$ cat src/rtl/jts16_sched_pkg.sv
// jts16_sched_pkg
// Shared definitions for the SDRAM bank scheduler: sequencer state encoding,
// bank index constants, the default refresh interval and a bank-to-strobe
// helper.
package jts16_sched_pkg;

  typedef enum logic [1:0] {
    ST_IDLE    = 2'd0,
    ST_ISSUE   = 2'd1,
    ST_WAIT    = 2'd2,
    ST_REFRESH = 2'd3
  } sched_state_e;

  localparam logic [1:0] BANK_MAIN  = 2'd0;  // RAM/VRAM/ROM, only writer
  localparam logic [1:0] BANK_SOUND = 2'd1;
  localparam logic [1:0] BANK_TILES = 2'd2;
  localparam logic [1:0] BANK_OBJ   = 2'd3;

  localparam int REF_PERIOD_DEF = 390;

  function automatic logic [3:0] bank_onehot(input logic [1:0] bank);
    bank_onehot = 4'b0001 << bank;
  endfunction

endpackage

$ cat src/rtl/jts16_sched_pick.sv
// jts16_sched_pick
// Winner select among the four bank requests.
//   Macro JTS16_SCHED_RR_EN: defined -> round-robin, search starts at an
//   internal pointer that moves to winner+1 on every accepted command.
//   Undefined -> fixed priority bank 0 > 1 > 2 > 3, no pointer state.
// Ports:
//   clk, rst_n      clock, async active-low reset (pointer only)
//   req[3:0]        pending request per bank
//   adv             pointer update strobe (command accepted)
//   adv_bank        bank that was accepted
//   win, win_vld    selected bank, and whether any request is pending
module jts16_sched_pick
  import jts16_sched_pkg::*;
(
  input  logic       clk,
  input  logic       rst_n,
  input  logic [3:0] req,
  input  logic       adv,
  input  logic [1:0] adv_bank,
  output logic [1:0] win,
  output logic       win_vld
);

`ifdef JTS16_SCHED_RR_EN
  logic [1:0] ptr_q, ptr_d;

  always_comb begin
    ptr_d = ptr_q;
    if (adv) ptr_d = adv_bank + 2'd1;
  end

  always_ff @(posedge clk or negedge rst_n) begin
    if (!rst_n) ptr_q <= BANK_MAIN;
    else        ptr_q <= ptr_d;
  end

  // Walk offsets from farthest to nearest so the bank closest to the
  // pointer is the last (winning) assignment.
  always_comb begin
    win     = ptr_q;
    win_vld = |req;
    for (int i = 3; i >= 0; i--) begin
      if (req[ptr_q + 2'(i)]) win = ptr_q + 2'(i);
    end
  end
`else
  logic unused_pick;
  assign unused_pick = &{1'b0, clk, rst_n, adv, adv_bank};

  always_comb begin
    win     = BANK_MAIN;
    win_vld = |req;
    if (req[3]) win = BANK_OBJ;
    if (req[2]) win = BANK_TILES;
    if (req[1]) win = BANK_SOUND;
    if (req[0]) win = BANK_MAIN;
  end
`endif

endmodule

$ cat src/rtl/jts16_bank_sched.sv
// jts16_bank_sched
// Serialises the four bank slot managers onto the single-command SDRAM
// controller, one command in flight, with periodic auto-refresh inserted
// while refresh_en is high. Only bank 0 can write.
// Macro JTS16_SCHED_RR_EN selects round-robin arbitration (see
// jts16_sched_pick); default build is fixed priority.
// Ports:
//   ba_rd/ba0_wr/ba_addr/ba0_din/ba0_din_m   bank-side requests (level)
//   ba_ack/ba_rdy/data_read                   bank-side strobes and data
//   refresh_en                                refresh window
//   cmd_*                                     command to SDRAM controller
//   cmd_gnt/cmd_done/sdram_dout               controller handshake
//
// state      | meaning
// -----------+---------------------------------------------------------
// ST_IDLE    | no command in flight; refresh first, else pick a bank
// ST_ISSUE   | cmd_req high with latched bank command, waiting cmd_gnt
// ST_WAIT    | bank command granted, waiting cmd_done
// ST_REFRESH | refresh requested (before grant) or in progress (after)
module jts16_bank_sched
  import jts16_sched_pkg::*;
#(
  parameter int AW         = 22,
  parameter int REF_PERIOD = REF_PERIOD_DEF,
  parameter int REF_W      = 9
) (
  input  logic            clk,
  input  logic            rst_n,
  input  logic [3:0]      ba_rd,
  input  logic            ba0_wr,
  input  logic [4*AW-1:0] ba_addr,
  input  logic [15:0]     ba0_din,
  input  logic [1:0]      ba0_din_m,
  output logic [3:0]      ba_ack,
  output logic [3:0]      ba_rdy,
  output logic [31:0]     data_read,
  input  logic            refresh_en,
  output logic            cmd_req,
  output logic [1:0]      cmd_ba,
  output logic [AW-1:0]   cmd_addr,
  output logic            cmd_wr,
  output logic            cmd_ref,
  output logic [15:0]     cmd_din,
  output logic [1:0]      cmd_mask,
  input  logic            cmd_gnt,
  input  logic            cmd_done,
  input  logic [31:0]     sdram_dout
);

  sched_state_e    state_q, state_d;
  logic [1:0]      win_q, win_d;
  logic [AW-1:0]   addr_q, addr_d;
  logic            wr_q, wr_d;
  logic [15:0]     din_q, din_d;
  logic [1:0]      mask_q, mask_d;
  logic [3:0]      ack_q, ack_d;
  logic [3:0]      rdy_q, rdy_d;
  logic [31:0]     data_q, data_d;
  logic            refg_q, refg_d;     // refresh granted, waiting done
  logic [REF_W-1:0] cnt_q, cnt_d;
  logic            pend_q, pend_d;
  logic            ref_clr;
  logic            ref_hit;

  logic [1:0]      pick_win;
  logic            pick_vld;
  logic [AW-1:0]   pick_addr;
  logic            pick_adv;

  jts16_sched_pick u_pick (
    .clk      (clk),
    .rst_n    (rst_n),
    .req      (ba_rd | {3'b000, ba0_wr}),
    .adv      (pick_adv),
    .adv_bank (win_q),
    .win      (pick_win),
    .win_vld  (pick_vld)
  );

  assign pick_adv = (state_q == ST_ISSUE) && cmd_gnt;

  always_comb begin
    pick_addr = ba_addr[AW-1:0];
    case (pick_win)
      BANK_SOUND: pick_addr = ba_addr[AW+:AW];
      BANK_TILES: pick_addr = ba_addr[2*AW+:AW];
      BANK_OBJ:   pick_addr = ba_addr[3*AW+:AW];
      default:    ;
    endcase
  end

  // Refresh interval: counts only inside the refresh window; the pending
  // flag is independent of the window so a request is never lost.
  always_comb begin
    ref_hit = refresh_en && (cnt_q == REF_W'(REF_PERIOD - 1));
    cnt_d   = cnt_q;
    if (refresh_en) cnt_d = ref_hit ? '0 : cnt_q + 1'b1;
    pend_d = pend_q;
    if (ref_clr) pend_d = 1'b0;
    if (ref_hit) pend_d = 1'b1;
  end

  always_comb begin
    state_d = state_q;
    win_d   = win_q;
    addr_d  = addr_q;
    wr_d    = wr_q;
    din_d   = din_q;
    mask_d  = mask_q;
    ack_d   = '0;
    rdy_d   = '0;
    data_d  = data_q;
    refg_d  = refg_q;
    ref_clr = 1'b0;
    case (state_q)
      ST_IDLE: begin
        if (pend_q) begin
          state_d = ST_REFRESH;
          refg_d  = 1'b0;
        end else if (pick_vld) begin
          state_d = ST_ISSUE;
          win_d   = pick_win;
          addr_d  = pick_addr;
          // bank 0 write beats a simultaneous bank 0 read
          wr_d    = (pick_win == BANK_MAIN) && ba0_wr;
          din_d   = ba0_din;
          mask_d  = ba0_din_m;
        end
      end
      ST_ISSUE: begin
        if (cmd_gnt) begin
          ack_d   = bank_onehot(win_q);
          state_d = ST_WAIT;
        end
      end
      ST_WAIT: begin
        if (cmd_done) begin
          if (!wr_q) data_d = sdram_dout;
          rdy_d   = bank_onehot(win_q);
          state_d = ST_IDLE;
        end
      end
      ST_REFRESH: begin
        if (!refg_q) begin
          if (cmd_gnt) refg_d = 1'b1;
        end else if (cmd_done) begin
          ref_clr = 1'b1;
          refg_d  = 1'b0;
          state_d = ST_IDLE;
        end
      end
      default: state_d = ST_IDLE;
    endcase
  end

  always_ff @(posedge clk or negedge rst_n) begin
    if (!rst_n) begin
      state_q <= ST_IDLE;
      win_q   <= BANK_MAIN;
      addr_q  <= '0;
      wr_q    <= 1'b0;
      din_q   <= '0;
      mask_q  <= '0;
      ack_q   <= '0;
      rdy_q   <= '0;
      data_q  <= '0;
      refg_q  <= 1'b0;
      cnt_q   <= '0;
      pend_q  <= 1'b0;
    end else begin
      state_q <= state_d;
      win_q   <= win_d;
      addr_q  <= addr_d;
      wr_q    <= wr_d;
      din_q   <= din_d;
      mask_q  <= mask_d;
      ack_q   <= ack_d;
      rdy_q   <= rdy_d;
      data_q  <= data_d;
      refg_q  <= refg_d;
      cnt_q   <= cnt_d;
      pend_q  <= pend_d;
    end
  end

  assign cmd_req   = (state_q == ST_ISSUE) || ((state_q == ST_REFRESH) && !refg_q);
  assign cmd_ref   = (state_q == ST_REFRESH);
  assign cmd_ba    = win_q;
  assign cmd_addr  = addr_q;
  assign cmd_wr    = wr_q;
  assign cmd_din   = din_q;
  assign cmd_mask  = mask_q;
  assign ba_ack    = ack_q;
  assign ba_rdy    = rdy_q;
  assign data_read = data_q;

endmodule

$ cat config.mk
export PLATFORM = ihp-sg13g2
export DESIGN_NAME = jts16_bank_sched
export DESIGN_NICKNAME = d
export VERILOG_FILES = /design/src/rtl/jts16_sched_pkg.sv /design/src/rtl/jts16_sched_pick.sv /design/src/rtl/jts16_bank_sched.sv
export SDC_FILE = /design/constraint.sdc
export NUM_CORES = 1
export LEC_CHECK = 0
export ABC_CLOCK_PERIOD_IN_PS = 1200
export BUFFER_PORTS_ARGS = -buffer_cell sg13g2_buf_4
export CAP_MARGIN = 20
export CORE_ASPECT_RATIO = 0.9
export CORE_MARGIN = 25
export CORE_UTILIZATION = 39
export DETAILED_ROUTE_END_ITERATION = 10
export MAX_ROUTING_LAYER = Metal4
export PLACE_DENSITY = 0.73
export SYNTH_ARGS = -nofsm -noshare
export SYNTH_HDL_FRONTEND = slang
export SYNTH_HIERARCHICAL = 1
export SYNTH_SLANG_ARGS = --single-unit
$ cat constraint.sdc
create_clock -name clk -period 1.2 [get_ports clk]
set_clock_uncertainty 0.05 [all_clocks]
set_input_delay 0.12 -clock clk [delete_from_list [all_inputs] [get_ports clk]]
set_output_delay 0.12 -clock clk [all_outputs]
set_load 0.05 [all_outputs]
$ cat ihp-sg13g2_excerpts/config.mk
# Excerpt of ihp-sg13g2/config.mk
# The design's config.mk overrides what is set with ?=.
export DONT_USE_CELLS += \
sg13g2_lgcp_1 \
sg13g2_sighold \
sg13g2_slgcp_1 \
sg13g2_dfrbp_2
export IO_PLACER_V ?= Metal2
export IO_PLACER_H ?= Metal3
export CORE_MARGIN ?= 17.5
export PLACE_DENSITY ?= 0.65
export MIN_ROUTING_LAYER    ?= Metal2
export MAX_ROUTING_LAYER    ?= Metal5
$ cat ihp-sg13g2_excerpts/tech.lef
# Excerpt of ihp-sg13g2/lef/sg13g2_tech.lef
LAYER Metal2
  TYPE ROUTING ;
  DIRECTION VERTICAL ;
  PITCH 0.48 ;
  WIDTH 0.20 ;
END Metal2
LAYER Metal3
  TYPE ROUTING ;
  DIRECTION HORIZONTAL ;
  PITCH 0.42 ;
  WIDTH 0.20 ;
END Metal3
LAYER Metal4
  TYPE ROUTING ;
  DIRECTION VERTICAL ;
  PITCH 0.48 ;
  WIDTH 0.20 ;
END Metal4
LAYER Metal5
  TYPE ROUTING ;
  DIRECTION HORIZONTAL ;
  PITCH 0.42 ;
  WIDTH 0.20 ;
END Metal5
# Excerpt of ihp-sg13g2/lef/sg13g2_stdcell.lef
SITE CoreSite
  CLASS CORE ;
  SIZE 0.48 BY 3.78 ;
END CoreSite
$ cat ihp-sg13g2_excerpts/setRC.tcl
# Excerpt of ihp-sg13g2/setRC.tcl
# Resistance in kohm and capacitance in pF, per um of wire. Final timing uses extracted values instead.
set_layer_rc -layer Metal2 -resistance 2.53519E-03 -capacitance 1.69121E-04
set_layer_rc -layer Metal3 -resistance 1.54329E-03 -capacitance 1.82832E-04
set_layer_rc -layer Metal4 -resistance 6.31424E-04 -capacitance 1.66454E-04
set_layer_rc -layer Metal5 -resistance 6.84051E-04 -capacitance 8.57431E-05
set_wire_rc -signal -resistance 2.07259E-03 -capacitance 1.73072E-04
set_wire_rc -clock -resistance 2.48603E-03 -capacitance 1.44812E-04
$ cat ihp-sg13g2_excerpts/cells.lib
/* Parts of the Liberty data used for synthesis and timing (excerpt, values as in the source).
   Cells: for some kinds of gate, the type with the most total area after synthesis of the first
   run. It also covers part of the worst setup path after layout of the first run. Some of that
   path's arcs have their delay table, in full. The other tables are samples, cut to their first
   index points. Other cells, attributes and tables are omitted. */
/* ihp-sg13g2/lib/sg13g2_stdcell_typ_1p20V_25C.lib */
library (sg13g2_stdcell_typ_1p20V_25C) {
  delay_model : table_lookup;
  capacitive_load_unit (1,pf);
  leakage_power_unit : "1pW";
  time_unit : "1ns";
  voltage_unit : "1V";
  nom_temperature : 25;
  nom_voltage : 1.2;
  operating_conditions (sg13g2_stdcell_typ_1p20V_25C) {
    process : 1;
    temperature : 25;
    voltage : 1.2;
  }
  power_lut_template (POWER_7x7ds1) {
    variable_1 : input_transition_time;
    variable_2 : total_output_net_capacitance;
  }
  lu_table_template (TIMING_DELAY_7x7ds1) {
    variable_1 : input_net_transition;
    variable_2 : total_output_net_capacitance;
  }
  power_lut_template (passive_POWER_7x1ds1) {
    variable_1 : input_transition_time;
  }
  cell (sg13g2_buf_4) {
    area : 14.5152;
    pin (X) {
      direction : "output";
      function : "A";
      timing () {
        related_pin : "A";
        timing_sense : positive_unate;
        timing_type : combinational;
        cell_rise (TIMING_DELAY_7x7ds1) {
          index_1 ("0.0186, 0.0966, 0.174, 0.3294, 0.6408, 1.263, 2.5074");
          index_2 ("0.001, 0.0936, 0.156, 0.2592, 0.432, 0.72, 1.2");
          values ( \
            "0.0708627, 0.146472, 0.190494, 0.262318, 0.382614, 0.582578, 0.915767", \
            "0.112562, 0.189354, 0.233147, 0.305124, 0.425221, 0.625319, 0.958699", \
            "0.142069, 0.221334, 0.264958, 0.336668, 0.456993, 0.657009, 0.989728", \
            "0.186016, 0.270647, 0.313167, 0.384914, 0.504516, 0.704125, 1.03711", \
            "0.250398, 0.343617, 0.387176, 0.458528, 0.576566, 0.774763, 1.10751", \
            "0.343592, 0.452729, 0.497676, 0.567669, 0.685707, 0.882699, 1.21466", \
            "0.476174, 0.609273, 0.659483, 0.731131, 0.84833, 1.04444, 1.3752" \
          );
        }
      }
    }
    pin (A) {
      direction : "input";
      capacitance : 0.00370215;
      rise_capacitance : 0.0038592;
      fall_capacitance : 0.00354511;
    }
  }
  cell (sg13g2_dfrbpq_1) {
    area : 48.9888;
    cell_leakage_power : 510.516;
    pin (Q) {
      direction : "output";
      function : "IQ";
    }
    pin (CLK) {
      direction : "input";
      capacitance : 0.00276968;
      rise_capacitance : 0.00296935;
      fall_capacitance : 0.00253673;
      internal_power () {
        rise_power (passive_POWER_7x1ds1) {
          index_1 ("0.0186, 0.0966");
          values ( \
            "0.0110468, 0.0106605" \
          );
        }
      }
    }
    pin (D) {
      direction : "input";
      capacitance : 0.00141962;
      rise_capacitance : 0.00140953;
      fall_capacitance : 0.00142972;
    }
    pin (RESET_B) {
      direction : "input";
      capacitance : 0.00508666;
      rise_capacitance : 0.00509659;
      fall_capacitance : 0.00507838;
    }
    ff (IQ,IQN) {
      clear : "RESET_B'";
      clocked_on : "CLK";
      next_state : "D";
    }
  }
  cell (sg13g2_mux2_1) {
    area : 18.144;
    cell_leakage_power : 246.339;
    pin (X) {
      direction : "output";
      function : "(!S*A0)+(S*A1)";
      internal_power () {
        related_pin : "S";
        rise_power (POWER_7x7ds1) {
          index_1 ("0.0186, 0.0966, 0.174");
          index_2 ("0.001, 0.0234");
          values ( \
            "0.00907677, 0.00945737", \
            "0.00898543, 0.00934673", \
            "0.00895423, 0.00924473" \
          );
        }
      }
    }
    pin (A0) {
      direction : "input";
      capacitance : 0.00278055;
      rise_capacitance : 0.00282301;
      fall_capacitance : 0.00273808;
    }
    pin (A1) {
      direction : "input";
      capacitance : 0.00288461;
      rise_capacitance : 0.0029269;
      fall_capacitance : 0.00284232;
    }
    pin (S) {
      direction : "input";
      capacitance : 0.00505031;
      rise_capacitance : 0.00509659;
      fall_capacitance : 0.00500403;
    }
  }
  cell (sg13g2_or2_1) {
    area : 9.072;
    pin (X) {
      direction : "output";
      function : "(A+B)";
      timing () {
        related_pin : "A";
        timing_sense : positive_unate;
        timing_type : combinational;
        cell_rise (TIMING_DELAY_7x7ds1) {
          index_1 ("0.0186, 0.0966, 0.174, 0.3294, 0.6408, 1.263, 2.5074");
          index_2 ("0.001, 0.0234, 0.039, 0.0648, 0.108, 0.18, 0.3");
          values ( \
            "0.0563667, 0.122341, 0.165774, 0.237463, 0.357008, 0.555979, 0.887581", \
            "0.0935304, 0.160028, 0.203514, 0.275138, 0.394738, 0.594669, 0.925671", \
            "0.117497, 0.184864, 0.228309, 0.299867, 0.419418, 0.618627, 0.95038", \
            "0.152188, 0.221451, 0.264793, 0.336617, 0.45612, 0.655116, 0.987167", \
            "0.198737, 0.275622, 0.318411, 0.389313, 0.508599, 0.707384, 1.03908", \
            "0.261431, 0.350174, 0.393657, 0.464476, 0.583084, 0.781821, 1.1128", \
            "0.339497, 0.449747, 0.495955, 0.566761, 0.686559, 0.884863, 1.21571" \
          );
        }
      }
    }
    pin (A) {
      direction : "input";
      capacitance : 0.00246875;
      rise_capacitance : 0.0024593;
      fall_capacitance : 0.00247819;
    }
    pin (B) {
      direction : "input";
      capacitance : 0.00229712;
      rise_capacitance : 0.00234896;
      fall_capacitance : 0.00224527;
    }
  }
  cell (sg13g2_xnor2_1) {
    area : 14.5152;
    cell_leakage_power : 194.767;
    pin (Y) {
      direction : "output";
      function : "!(A^B)";
    }
    pin (A) {
      direction : "input";
      capacitance : 0.00562179;
      rise_capacitance : 0.00565498;
      fall_capacitance : 0.0055886;
    }
    pin (B) {
      direction : "input";
      capacitance : 0.00508831;
      rise_capacitance : 0.00510961;
      fall_capacitance : 0.00506701;
    }
  }
}
* Use of the excerpt's cells after synthesis of the first run
** Cells by type
- dfrbpq_1 :: number 96, area of all instances 4702.9 um^2
- mux2_1 :: number 74, area of all instances 1342.7 um^2
- xnor2_1 :: number 7, area of all instances 101.6 um^2
- or2_1 :: number 2, area of all instances 18.1 um^2
- buf_4 :: number 1, area of all instances 14.5 um^2
- other types (24) :: number 104, area of all instances 1631.1 um^2
- total :: number 284, area of all instances 7811.0 um^2

* Cell delays on the worst setup path of the routed design of the first run
Loads are pin plus wire capacitance. Wire resistance can move a delay away from a plain table lookup.
** Start of the path
- Kind :: input -> register
- Input arrival :: 0.1200 ns
** Arcs
- dlygate4sd3_1 :: pins A to X, edges rise to rise, wire delay to the input 0.0000 ns, input slew 0.0001 ns, fanout 1, load 0.0070 pF, arc delay 0.3563 ns, output arrival 0.4764 ns
- buf_4 :: pins A to X, edges rise to rise, wire delay to the input 0.0001 ns, input slew 0.0486 ns, fanout 3, load 0.0135 pF, arc delay 0.0971 ns, output arrival 0.5736 ns
- and2_1 :: pins B to X, edges rise to rise, wire delay to the input 0.0001 ns, input slew 0.0316 ns, fanout 4, load 0.0213 pF, arc delay 0.1384 ns, output arrival 0.7121 ns
- nand4_1 :: pins C to Y, edges rise to fall, wire delay to the input 0.0003 ns, input slew 0.0968 ns, fanout 1, load 0.0063 pF, arc delay 0.1478 ns, output arrival 0.8602 ns
- nor4_2 :: pins C to Y, edges fall to rise, wire delay to the input 0.0000 ns, input slew 0.1126 ns, fanout 5, load 0.0205 pF, arc delay 0.2373 ns, output arrival 1.0975 ns
- or2_1 :: pins A to X, edges rise to rise, wire delay to the input 0.0002 ns, input slew 0.2273 ns, fanout 1, load 0.0050 pF, arc delay 0.1417 ns, output arrival 1.2394 ns
** At the end point
- Arrival time :: 1.2395 ns
- Data required time :: 1.3219 ns
- Path slack :: 0.0825 ns

==> summary.md, run 1 <==
| Metric | Value |
|---|---|
| Worst Path Arrival | 1240 ps |
| GRT overflow | 0 |
| Status | finished with violations |
| Register-to-register setup slack | 100 ps |
| Initial antenna violation count | 0 |
| Hold Path Class | in2reg |
| Total Power | roughly 16 mW |
| GRT Total Usage | 11.2% |
| Tapcells | 0 |
| Terminus of the critical flop-to-flop path | data_read[6] |
| Pins over their fanout limit | 1 |
| Core Area | 19600 µm² |
| DP Wirelength | 17700 µm |
| Pre-antenna DRT Iters | 4 |
| Req. time, crit path | 1320 ps |
| Largest net degree at the start of global routing | 17 |
| Slew HR | 90.3% |
| Worst R2R Path Depth | 6 |
| I/O pins | 233 |
| RSZ-0062 raised after global routing | false |
| Clock-pin transition on the worst setup and hold timing paths | 30 ps |
| RR Startpoint | state_q[0] |
| CP max FO | 5 |
| Routed wire length | 22200 µm |
| Startpoint types | primary input |
| Port Buffers | roughly 230 |
| Longest Clk Path Bufs | 2 |
| Violated checks | fanout limit |
| Crit Path Class | in2reg |
| Sw Ratio | a little under a third |
| Commonest non-fill, non-tap cell in the layout | buf_4 |
| Synth Cell Area | 7810 µm² |
| Number of global-route vias before repair | 3942 |
| Area Growth Syn to Fin | 69.8% |
| Post-layout min period | roughly 1100 ps |
| Slew Limit Fails | 0 |
| Leak pwr | 558 nW |
| Worst setup path start | refresh_en |
| Most frequent cells in the layout | buf_4 (233), dfrbpq_1 (96), mux2_1 (74), dlygate4sd3_1 (53), buf_1 (23) |
| CTS root buf | buf_8 |
| Via density | 5.49 |
| Clock sink count | between 90 and 100 |
| Syn_area_per_cell | around 28 µm² |
| Mapped Cells | 283 |
| Worst-Skew Late Latency | between 200 and 300 ps |
| Total CTS buffers | 17 |
| Synthesized net count | roughly 430 |
| Global-route wire length before repair | 32300 µm |
| WL/cell | around 36 µm |
| N_diodes | 0 |
| Hold_sp | ba0_wr |
| Share of layout cells above drive strength 1 | roughly 45% |
| Max-Cap Viols | 0 |
| Clk pwr share | 17.8% |
| # H-tree levels | 4 |
| DRC Markers | 0 |
| Final setup vio count | 0 |
| Worst Max-Slew Pin Slew | 243 ps |
| Internal Power | 11.4 mW |
| Reg power frac | 42.6% |
| Final hold vios | 0 |
| Peak VDD IR | between 10000 and 15000 µV |
| Initial DRC count | 137 |
| Placer Congestion | about 0.76 |
| Combinational group share of total power | between 30% and 40% |
| Crit end category | register |
| Starting density of the core | 39.8% |
| Tcrit/Tclk final | between 90% and 100% |
| Fin nets | 770 |
| P_sw | roughly 5 mW |
| CTS tree | built |
| Final ANT Viol Nets | 0 |
| Die Y-Extent | 184 µm |
| Rows | 35 |
| Cell Pwr Density | 1230 nW/µm² |
| CP endpoint | pend_q |
| Routed vias | between 3000 and 4000 |
| Synth warnings | 4 |
| Setup TNS Final | 0 ps |
| Peak Freq | 895 MHz |
| Die area | 36700 µm² |
| Die X | ~200 µm |
how the worst min path moves through the flow:
stage	endpoint	slack, ps	cells past startpoint
after floorplan	cnt_q[0]	140	1
after global placement	cnt_q[0]	220	2
after detailed placement	cnt_q[0]	220	2
after CTS	cmd_din[2]	4	1
after global routing	cmd_wr	30	4
final	cmd_wr	30	4
power groups by stage:
stage | Clock [mW] | Combinational (mW) | Sequential, mW
2_1_floorplan | 0 | 1.75 | 8.93
3_3_place_gp | 0 | 6.31 | 6.95
3_5_place_dp | 0 | 6.36 | 6.99
4_1_cts | 2.95 | 6.49 | 6.97
5_1_grt | 3.07 | 6.78 | 7.11
6_report | 2.91 | 6.48 | 6.96
worst max-delay path, stage by stage:
cell	delay [ps]
dlygate4sd3_1	360
buf_4	100
and2_1	140
nand4_1	150
nor4_2	240
or2_1	140
layout make-up:
| cell class | count | area [µm²] |
|---|---|---|
| Clock buffer | 17 | 749 |
| Sequential cell | 96 | 4700 |
| Inverter | 6 | 32.7 |
| Timing Repair Buffer | 335 | 4890 |
| Multi-Input combinational cell | 166 | 2880 |
| Fill cell | 809 | 6370 |
metrics by stage:
step	hold slack (ps)	instances	worst slack, ps	util [%]	area [µm²]
after floorplan	143	283	-7.60	-	7820
after global placement	218	546	-62.9	59.1	11600
after detailed placement	217	547	-133	59.1	11600
after CTS	3.90	616	72.7	67.3	13200
after global routing	34.1	620	0.702	67.5	13300
final	27.4	620	82.5	67.5	13300
registers in the layout (all words and copies together) (netlist names), 2 cells and up:
register and count:
cmd_ba 2, cmd_din 16, ba_ack 4, data_read 32, ba_rdy 4, state_q 2, cnt_q 9, cmd_mask 2
cmd_addr 22
timing repair:
item / CTS / global route
setup buffers: 0 / 3
endpoints found under the hold margin: 52 / 4
setup endpoints to repair: 0 / 13
resized for setup: 0 / 2
hold buffers: 52 / 1
routing by layer:
layer / GRT usage (%) / routed length [µm]
Metal2: 19.5 / 11500
Metal3: 13.5 / 10500
Metal4: 0 / 145
Metal5: - / 0
Power figures use the tool's default switching activity.
==> run 2, diff against run 1 <==
- ABC_AREA: default -> 1
==> summary.md, run 2 <==
| Metric | Value |
|---|---|
| Status | finished with violations |
| Violated checks | fanout limit |
| Pins over their fanout limit | 1 (unchanged) |
| Count leader, synth | nand2_1 |
| Hold Path Class | in2reg |
| CP bufs+invs | 3 (+1) |
| Mapped Cells | 391 (+38%) |
| Clk pwr share | 17.9% (about the same) |
| Number of global-route vias before repair | 4383 (+11%) |
| Starting density of the core | 40.0% (+0.20 points) |
| Die Y-Extent | 185 µm (+0.42%) |
| Core Area | 19700 µm² (+0.65%) |
| # H-tree levels | 4 (unchanged) |
| Worst-Skew Late Latency | 290 ps (about the same) |
| Seq/Total Area, Yosys | 59.6% |
| Critical Path Slowest Stage Cell | dfrbpq_1 |
| CP max FO | 5 (unchanged) |
| Routed vias | 3931 (+16%) |
| Routed wire length | 23300 µm (+5.3%) |
| Final setup vio count | 0 (unchanged) |
| Setup TNS Final | 0 ps (unchanged) |
| Port Buffers | 232 (unchanged) |
| Req. time, crit path | 1330 ps (about the same) |
| Synth Cell Area | 7900 µm² (+1.2%) |
| WL/cell | 31.4 µm (-12%) |
| Tcrit/Tclk final | 90.2% (-2.9 points) |
| Pre-antenna DRT Iters | 4 (unchanged) |
| Critical path, cell by cell | inv_2, nand2_1, nor2_2, nand2_2, buf_4, buf_1, mux2_1 |
| DP Wirelength | 19400 µm (+10%) |
| GRT overflow | 0 (unchanged) |
| Slew HR | 90.9% (+0.61 points) |
| Fin nets | 893 (+16%) |
| Total Power | 16.3 mW (-0.47%) |
| Placed cells | 669 (+22%) |
| Total CTS buffers | 17 (unchanged) |
| Leak pwr | 549 nW (-1.7%) |
| P_sw | 5.04 mW (+0.96%) |
| Register bit total from synthesis | 96 |
| Placer Congestion | 0.796 (+5.1%) |
| Syn_area_per_cell | 20.2 µm² (-27%) |
| Slew Limit Fails | 0 (unchanged) |
| Tapcells | 0 (unchanged) |
| Post-place setup slack | -150 ps (-16.8 ps) |
| Longest Clk Path Bufs | 2 (unchanged) |
| Synthesized net count | 539 (+25%) |
| Synth warnings | 4 (unchanged) |
| Unique cell type count in the Yosys netlist | 29 |
| N_diodes | 0 (unchanged) |
| GRT Total Usage | 11.8% (+0.53 points) |
| RSZ-0062 raised after global routing | false |
| Cell taking the most area after synthesis | dfrbpq_1 |
| Peak Freq | 924 MHz (+3.2%) |
| Finished Layout Cells | 743 (+20%) |
| Max FFs per register | 32 (unchanged) |
| Final ANT Viol Nets | 0 (unchanged) |
| Clock sink count | 96 (unchanged) |
| Crit end category | register |
| Largest net degree at the start of global routing | 17 (unchanged) |
| Clock-pin transition on the worst setup and hold timing paths | 30 ps (about the same) |
| Crit Path Class | reg2reg |
| Rows | 35 (unchanged) |
| Synth top area cells | dfrbpq_1 (60%), mux2_1 (17%), nand2_1 (9.9%), nand4_1 (3.2%), inv_1 (1.4%) |
| Post-layout min period | 1080 ps (-34.8 ps) |
| Yosys top cell area share | between 50% and 60% |
| Internal Power | 11.2 mW (-1.1%) |
| Share of layout cells above drive strength 1 | 38.6% (-6.5 points) |
| DRC Markers | 0 (unchanged) |
| Combinational group share of total power | 39.1% (-0.5 points) |
| CTS root buf | buf_8 |
| Reg power frac | 43.0% (+0.4 points) |
| Area Growth Syn to Fin | 69.5% |
| Final hold vios | 0 (unchanged) |
| Commonest non-fill, non-tap cell in the layout | buf_4 |
| Die area | 37000 µm² (+0.86%) |
| Via density | 5.29 (-3.6%) |
| Most common library cells after synthesis | nand2_1 (108), dfrbpq_1 (96), mux2_1 (72), nand4_1 (23), inv_1 (20) |
| Initial antenna violation count | 0 (unchanged) |
| Worst Path Arrival | 1210 ps (-30 ps) |
| Initial DRC count | 179 (+31%) |
| Peak VDD IR | 12100 µV (-6.1%) |
| Max incr delay on CP | 220 ps (-140 ps) |
| Worst Max-Slew Pin Slew | 228 ps (-15.3 ps) |
| Global-route wire length before repair | 34100 µm (+5.6%) |
| Cell Pwr Density | 1220 nW/µm² (-1.4%) |
| Die X | 200 µm (+0.43%) |
| Startpoint types | register |
| Max-Cap Viols | 0 (unchanged) |
| Fin worst setup slack | 117 ps (+34.8 ps) |
| Post-synth top flop | dfrbpq_1 |
| CTS tree | built |
| CP delay by family, top | buffers and inverters |
| I/O pins | 233 (unchanged) |
| Sw Ratio | 30.9% (+0.44 points) |
| Most frequent cells in the layout | buf_4 (241), nand2_1 (108), dfrbpq_1 (96), mux2_1 (72), dlygate4sd3_1 (52) |
run 2: layout make-up:
cell class | instances | area (µm²)
fill | 863 | 6370
clock buffer | 17 | 749
sequential | 96 | 4700
multi-input combinational | 257 | 2880
inverter | 22 | 127
timing repair buffer | 351 | 4920
run 2: stage by stage:
| step | area [µm²] | util [%] | hold WS [ps] |
|---|---|---|---|
| floorplan | 7900 | - | 143 |
| global placement | 11700 | 59.3 | 220 |
| detailed placement | 11700 | 59.3 | 224 |
| CTS | 13300 | 67.4 | 29.5 |
| global route | 13400 | 67.8 | 34.3 |
| finish | 13400 | 67.8 | 43.9 |
run 2: routing by layer:
layer	vias to the layer above	track usage, %	wire length [µm]
Metal4	0	0	215
Metal2	1791	19.9	12000
Metal1	2108	-	-
Metal3	32	14.6	11200
Metal5	-	-	0
run 2: final timing paths:
check | from | end | slack [ps] | cells past startpoint
worst max-delay path | state_q[0] | data_read[7] | 120 | 7
worst min-delay path | ba0_wr | cmd_wr | 40 | 4
worst max register to register | state_q[0] | data_read[7] | 120 | 7
worst min register to register | cnt_q[0] | cnt_q[0] | 240 | 1
max in group asynchronous | rst_n | cmd_addr[4] | 710 | 3
min in group asynchronous | rst_n | state_q[0] | 60 | 2
run 2: logic make-up after synthesis:
kind of cell,share of synthesized area (%)
compound gates,1.45
mux,16.5
flops,59.6
xor+xnor,0.551
buf+inv,3.98
simple gates,17.9
run 2: power by group through the flow:
stage	Sequential [mW]	Clock (mW)	Combinational [mW]
2_1_floorplan	8.96	0	1.70
4_1_cts	7.01	2.98	6.35
3_3_place_gp	6.99	0	6.17
5_1_grt	7.13	3.08	6.68
3_5_place_dp	7.03	0	6.23
6_report	6.99	2.91	6.37
run 2: worst reg2reg max path, stage delays in order (launching register included):
cell and delay [ps]:
dfrbpq_1 220, inv_2 60, nand2_1 100, nor2_2 90, nand2_2 70, buf_4 80
buf_1 130, mux2_1 160
run 2: what timing repair did:
item / CTS / global route
endpoints found under the hold margin: 52 / 0
gates resized for setup: 0 / 3
hold buffers: 52 / 0
setup buffers: 0 / 5
setup endpoints to repair: 0 / 28
==> run 3, diff against run 2 <==
- HOLD_SLACK_MARGIN: default -> 0.05
==> summary.md, run 3 (synthesized netlist as in run 2, its figures left out) <==
| Metric | Value |
|---|---|
| Status | finished with violations |
| Violated checks | fanout limit |
| Max FFs per register | 32 (unchanged) |
| Clock-pin transition on the worst setup and hold timing paths | 30 ps (about the same) |
| Slew Limit Fails | 0 (unchanged) |
| P_sw | 5.04 mW (about the same) |
| Area Growth Syn to Fin | 69.9% |
| Startpoint types | register |
| Initial antenna violation count | 0 (unchanged) |
| Slew HR | 90.9% (about the same) |
| DP Wirelength | 19400 µm (unchanged) |
| Post-layout min period | 1080 ps (+2.18 ps) |
| Placer Congestion | 0.796 (unchanged) |
| Clk pwr share | 17.9% (about the same) |
| RR Startpoint | state_q[0] |
| Cell Pwr Density | 1210 nW/µm² (-0.22%) |
| Worst Path Arrival | 1210 ps (about the same) |
| Leak pwr | 547 nW (-0.29%) |
| Starting density of the core | 40.0% (unchanged) |
| Hold-critical path depth | 4 (unchanged) |
| Commonest non-fill, non-tap cell in the layout | buf_4 |
| Terminus of the critical flop-to-flop path | data_read[7] |
| Hold_sp | cmd_done |
| Crit end category | register |
| Tapcells | 0 (unchanged) |
| WL/cell | 31.4 µm (-0.12%) |
| Final hold vios | 0 (unchanged) |
| CTS tree | built |
| CTS root buf | buf_8 |
| Min Hold Slack | 79.7 ps (+35.8 ps) |
| Register-to-register setup slack | 120 ps (about the same) |
| Finished Layout Cells | 745 (+0.27%) |
| Peak VDD IR | 12100 µV (about the same) |
| Fill cells | 862 (-0.12%) |
| Global-route wire length before repair | 34100 µm (unchanged) |
| CP max FO | 5 (unchanged) |
| Metal4 wire len | 164 µm (-24%) |
| Max-Cap Viols | 0 (unchanged) |
| RSZ-0062 raised after global routing | false |
| I/O pins | 233 (unchanged) |
| Routed vias | 3944 (+0.33%) |
| Reg power frac | 43.0% (about the same) |
| Internal Power | 11.2 mW (about the same) |
| Largest net degree at the start of global routing | 17 (unchanged) |
| # H-tree levels | 4 (unchanged) |
| Sw Ratio | 30.9% (about the same) |
| Peak Freq | 922 MHz (-0.20%) |
| Worst-Skew Late Latency | 290 ps (about the same) |
| Final ANT Viol Nets | 0 (unchanged) |
| DRC Markers | 0 (unchanged) |
| Most frequent cells in the layout | buf_4 (241), nand2_1 (108), dfrbpq_1 (96), mux2_1 (72), dlygate4sd3_1 (54) |
| Metal3 wire len | 11200 µm (about the same) |
| Die Y-Extent | 185 µm (unchanged) |
| Rows | 35 (unchanged) |
| Tcrit/Tclk final | 90.4% (+0.18 points) |
| Req. time, crit path | 1330 ps (about the same) |
| Total CTS buffers | 17 (unchanged) |
| N_diodes | 0 (unchanged) |
| Via density | 5.29 (about the same) |
| Share of layout cells above drive strength 1 | 38.5% (-0.10 points) |
| Fin nets | 895 (+0.22%) |
| GRT overflow | 0 (unchanged) |
| Wl on Metal2 | 12100 µm (+0.65%) |
| Pre-antenna DRT Iters | 4 (unchanged) |
| Routed wire length | 23400 µm (+0.15%) |
| Number of global-route vias before repair | 4382 (-0.023%) |
| Clock sink count | 96 (unchanged) |
| Pins over their fanout limit | 1 (unchanged) |
| Longest Clk Path Bufs | 2 (unchanged) |
| Port Buffers | 232 (unchanged) |
| Worst Max-Slew Pin Slew | 228 ps (-0.0262 ps) |
| GRT Total Usage | 11.8% (unchanged) |
| Initial DRC count | 168 (-6.1%) |
| Core Util, Final | 67.9% (+0.17 points) |
| Placed cells | 669 (unchanged) |
| Top sig layer | Metal4 |
| Crit Path Class | reg2reg |
| Die X | 200 µm (unchanged) |
| Worst R2R Path Depth | 7 (unchanged) |
| Core Area | 19700 µm² (unchanged) |
| Setup TNS Final | 0 ps (unchanged) |
| Combinational group share of total power | 39.1% (about the same) |
| Worst hold endpoint | pend_q |
| Die area | 37000 µm² (unchanged) |
| Final setup vio count | 0 (unchanged) |
| Hold Path Class | in2reg |
run 3: metal layers:
metal | up-vias | global-route usage, %
Metal1 | 2112 | -
Metal2 | 1804 | 19.9
Metal3 | 28 | 14.5
Metal4 | 0 | 0
Metal5 | - | -
run 3: worst max-delay path by stage:
stage	from	end	slack [ps]	depth (start not counted)
floorplan	ba_rd[0]	cmd_addr[12]	70	8
global placement	ba0_wr	cmd_addr[20]	-80	9
CTS	state_q[0]	data_read[16]	20	6
detailed placement	ba0_wr	cmd_addr[17]	-150	9
finish	state_q[0]	data_read[7]	120	7
global route	state_q[0]	data_read[30]	20	7
run 3: per-stage QoR:
stage | setup slack (ps) | total power [mW] | instance area [µm²]
after detailed placement | -150 | 13.3 | 11700
after global routing | 15.3 | 16.9 | 13400
after global placement | -78.3 | 13.2 | 11700
after floorplan | 69.2 | 10.7 | 7900
final | 115 | 16.3 | 13400
after CTS | 22.6 | 16.3 | 13300
run 3: layout make-up:
cell class	count	area [µm²]	area share [%]
Clock buffer	17	749	5.59
Inverter	22	127	0.947
Multi-Input combinational cell	257	2880	21.5
Sequential cell	96	4700	35.1
Timing Repair Buffer	353	4960	36.9
run 3: timing repair:
item / 4_1_cts / 5_1_grt
endpoints found under the hold margin: 54 / 3
resized for setup: 0 / 3
setup buffers: 0 / 5
endpoints found under the setup margin: 0 / 28
hold buffers: 53 / 1
run 3: worst max-delay path, cell delays in order, from the launching register on:
cell and delay (ps):
dfrbpq_1 220, inv_2 60, nand2_1 100, nor2_2 90
nand2_2 70, buf_4 80, buf_1 130, mux2_1 160
run 3: power by group through the flow:
stage	Clock [mW]	Combinational (mW)	Sequential, mW
after floorplan	0	1.70	8.96
after global placement	0	6.17	6.99
after detailed placement	0	6.23	7.03
after CTS	2.98	6.35	7.01
after global routing	3.08	6.69	7.13
final	2.91	6.37	6.99
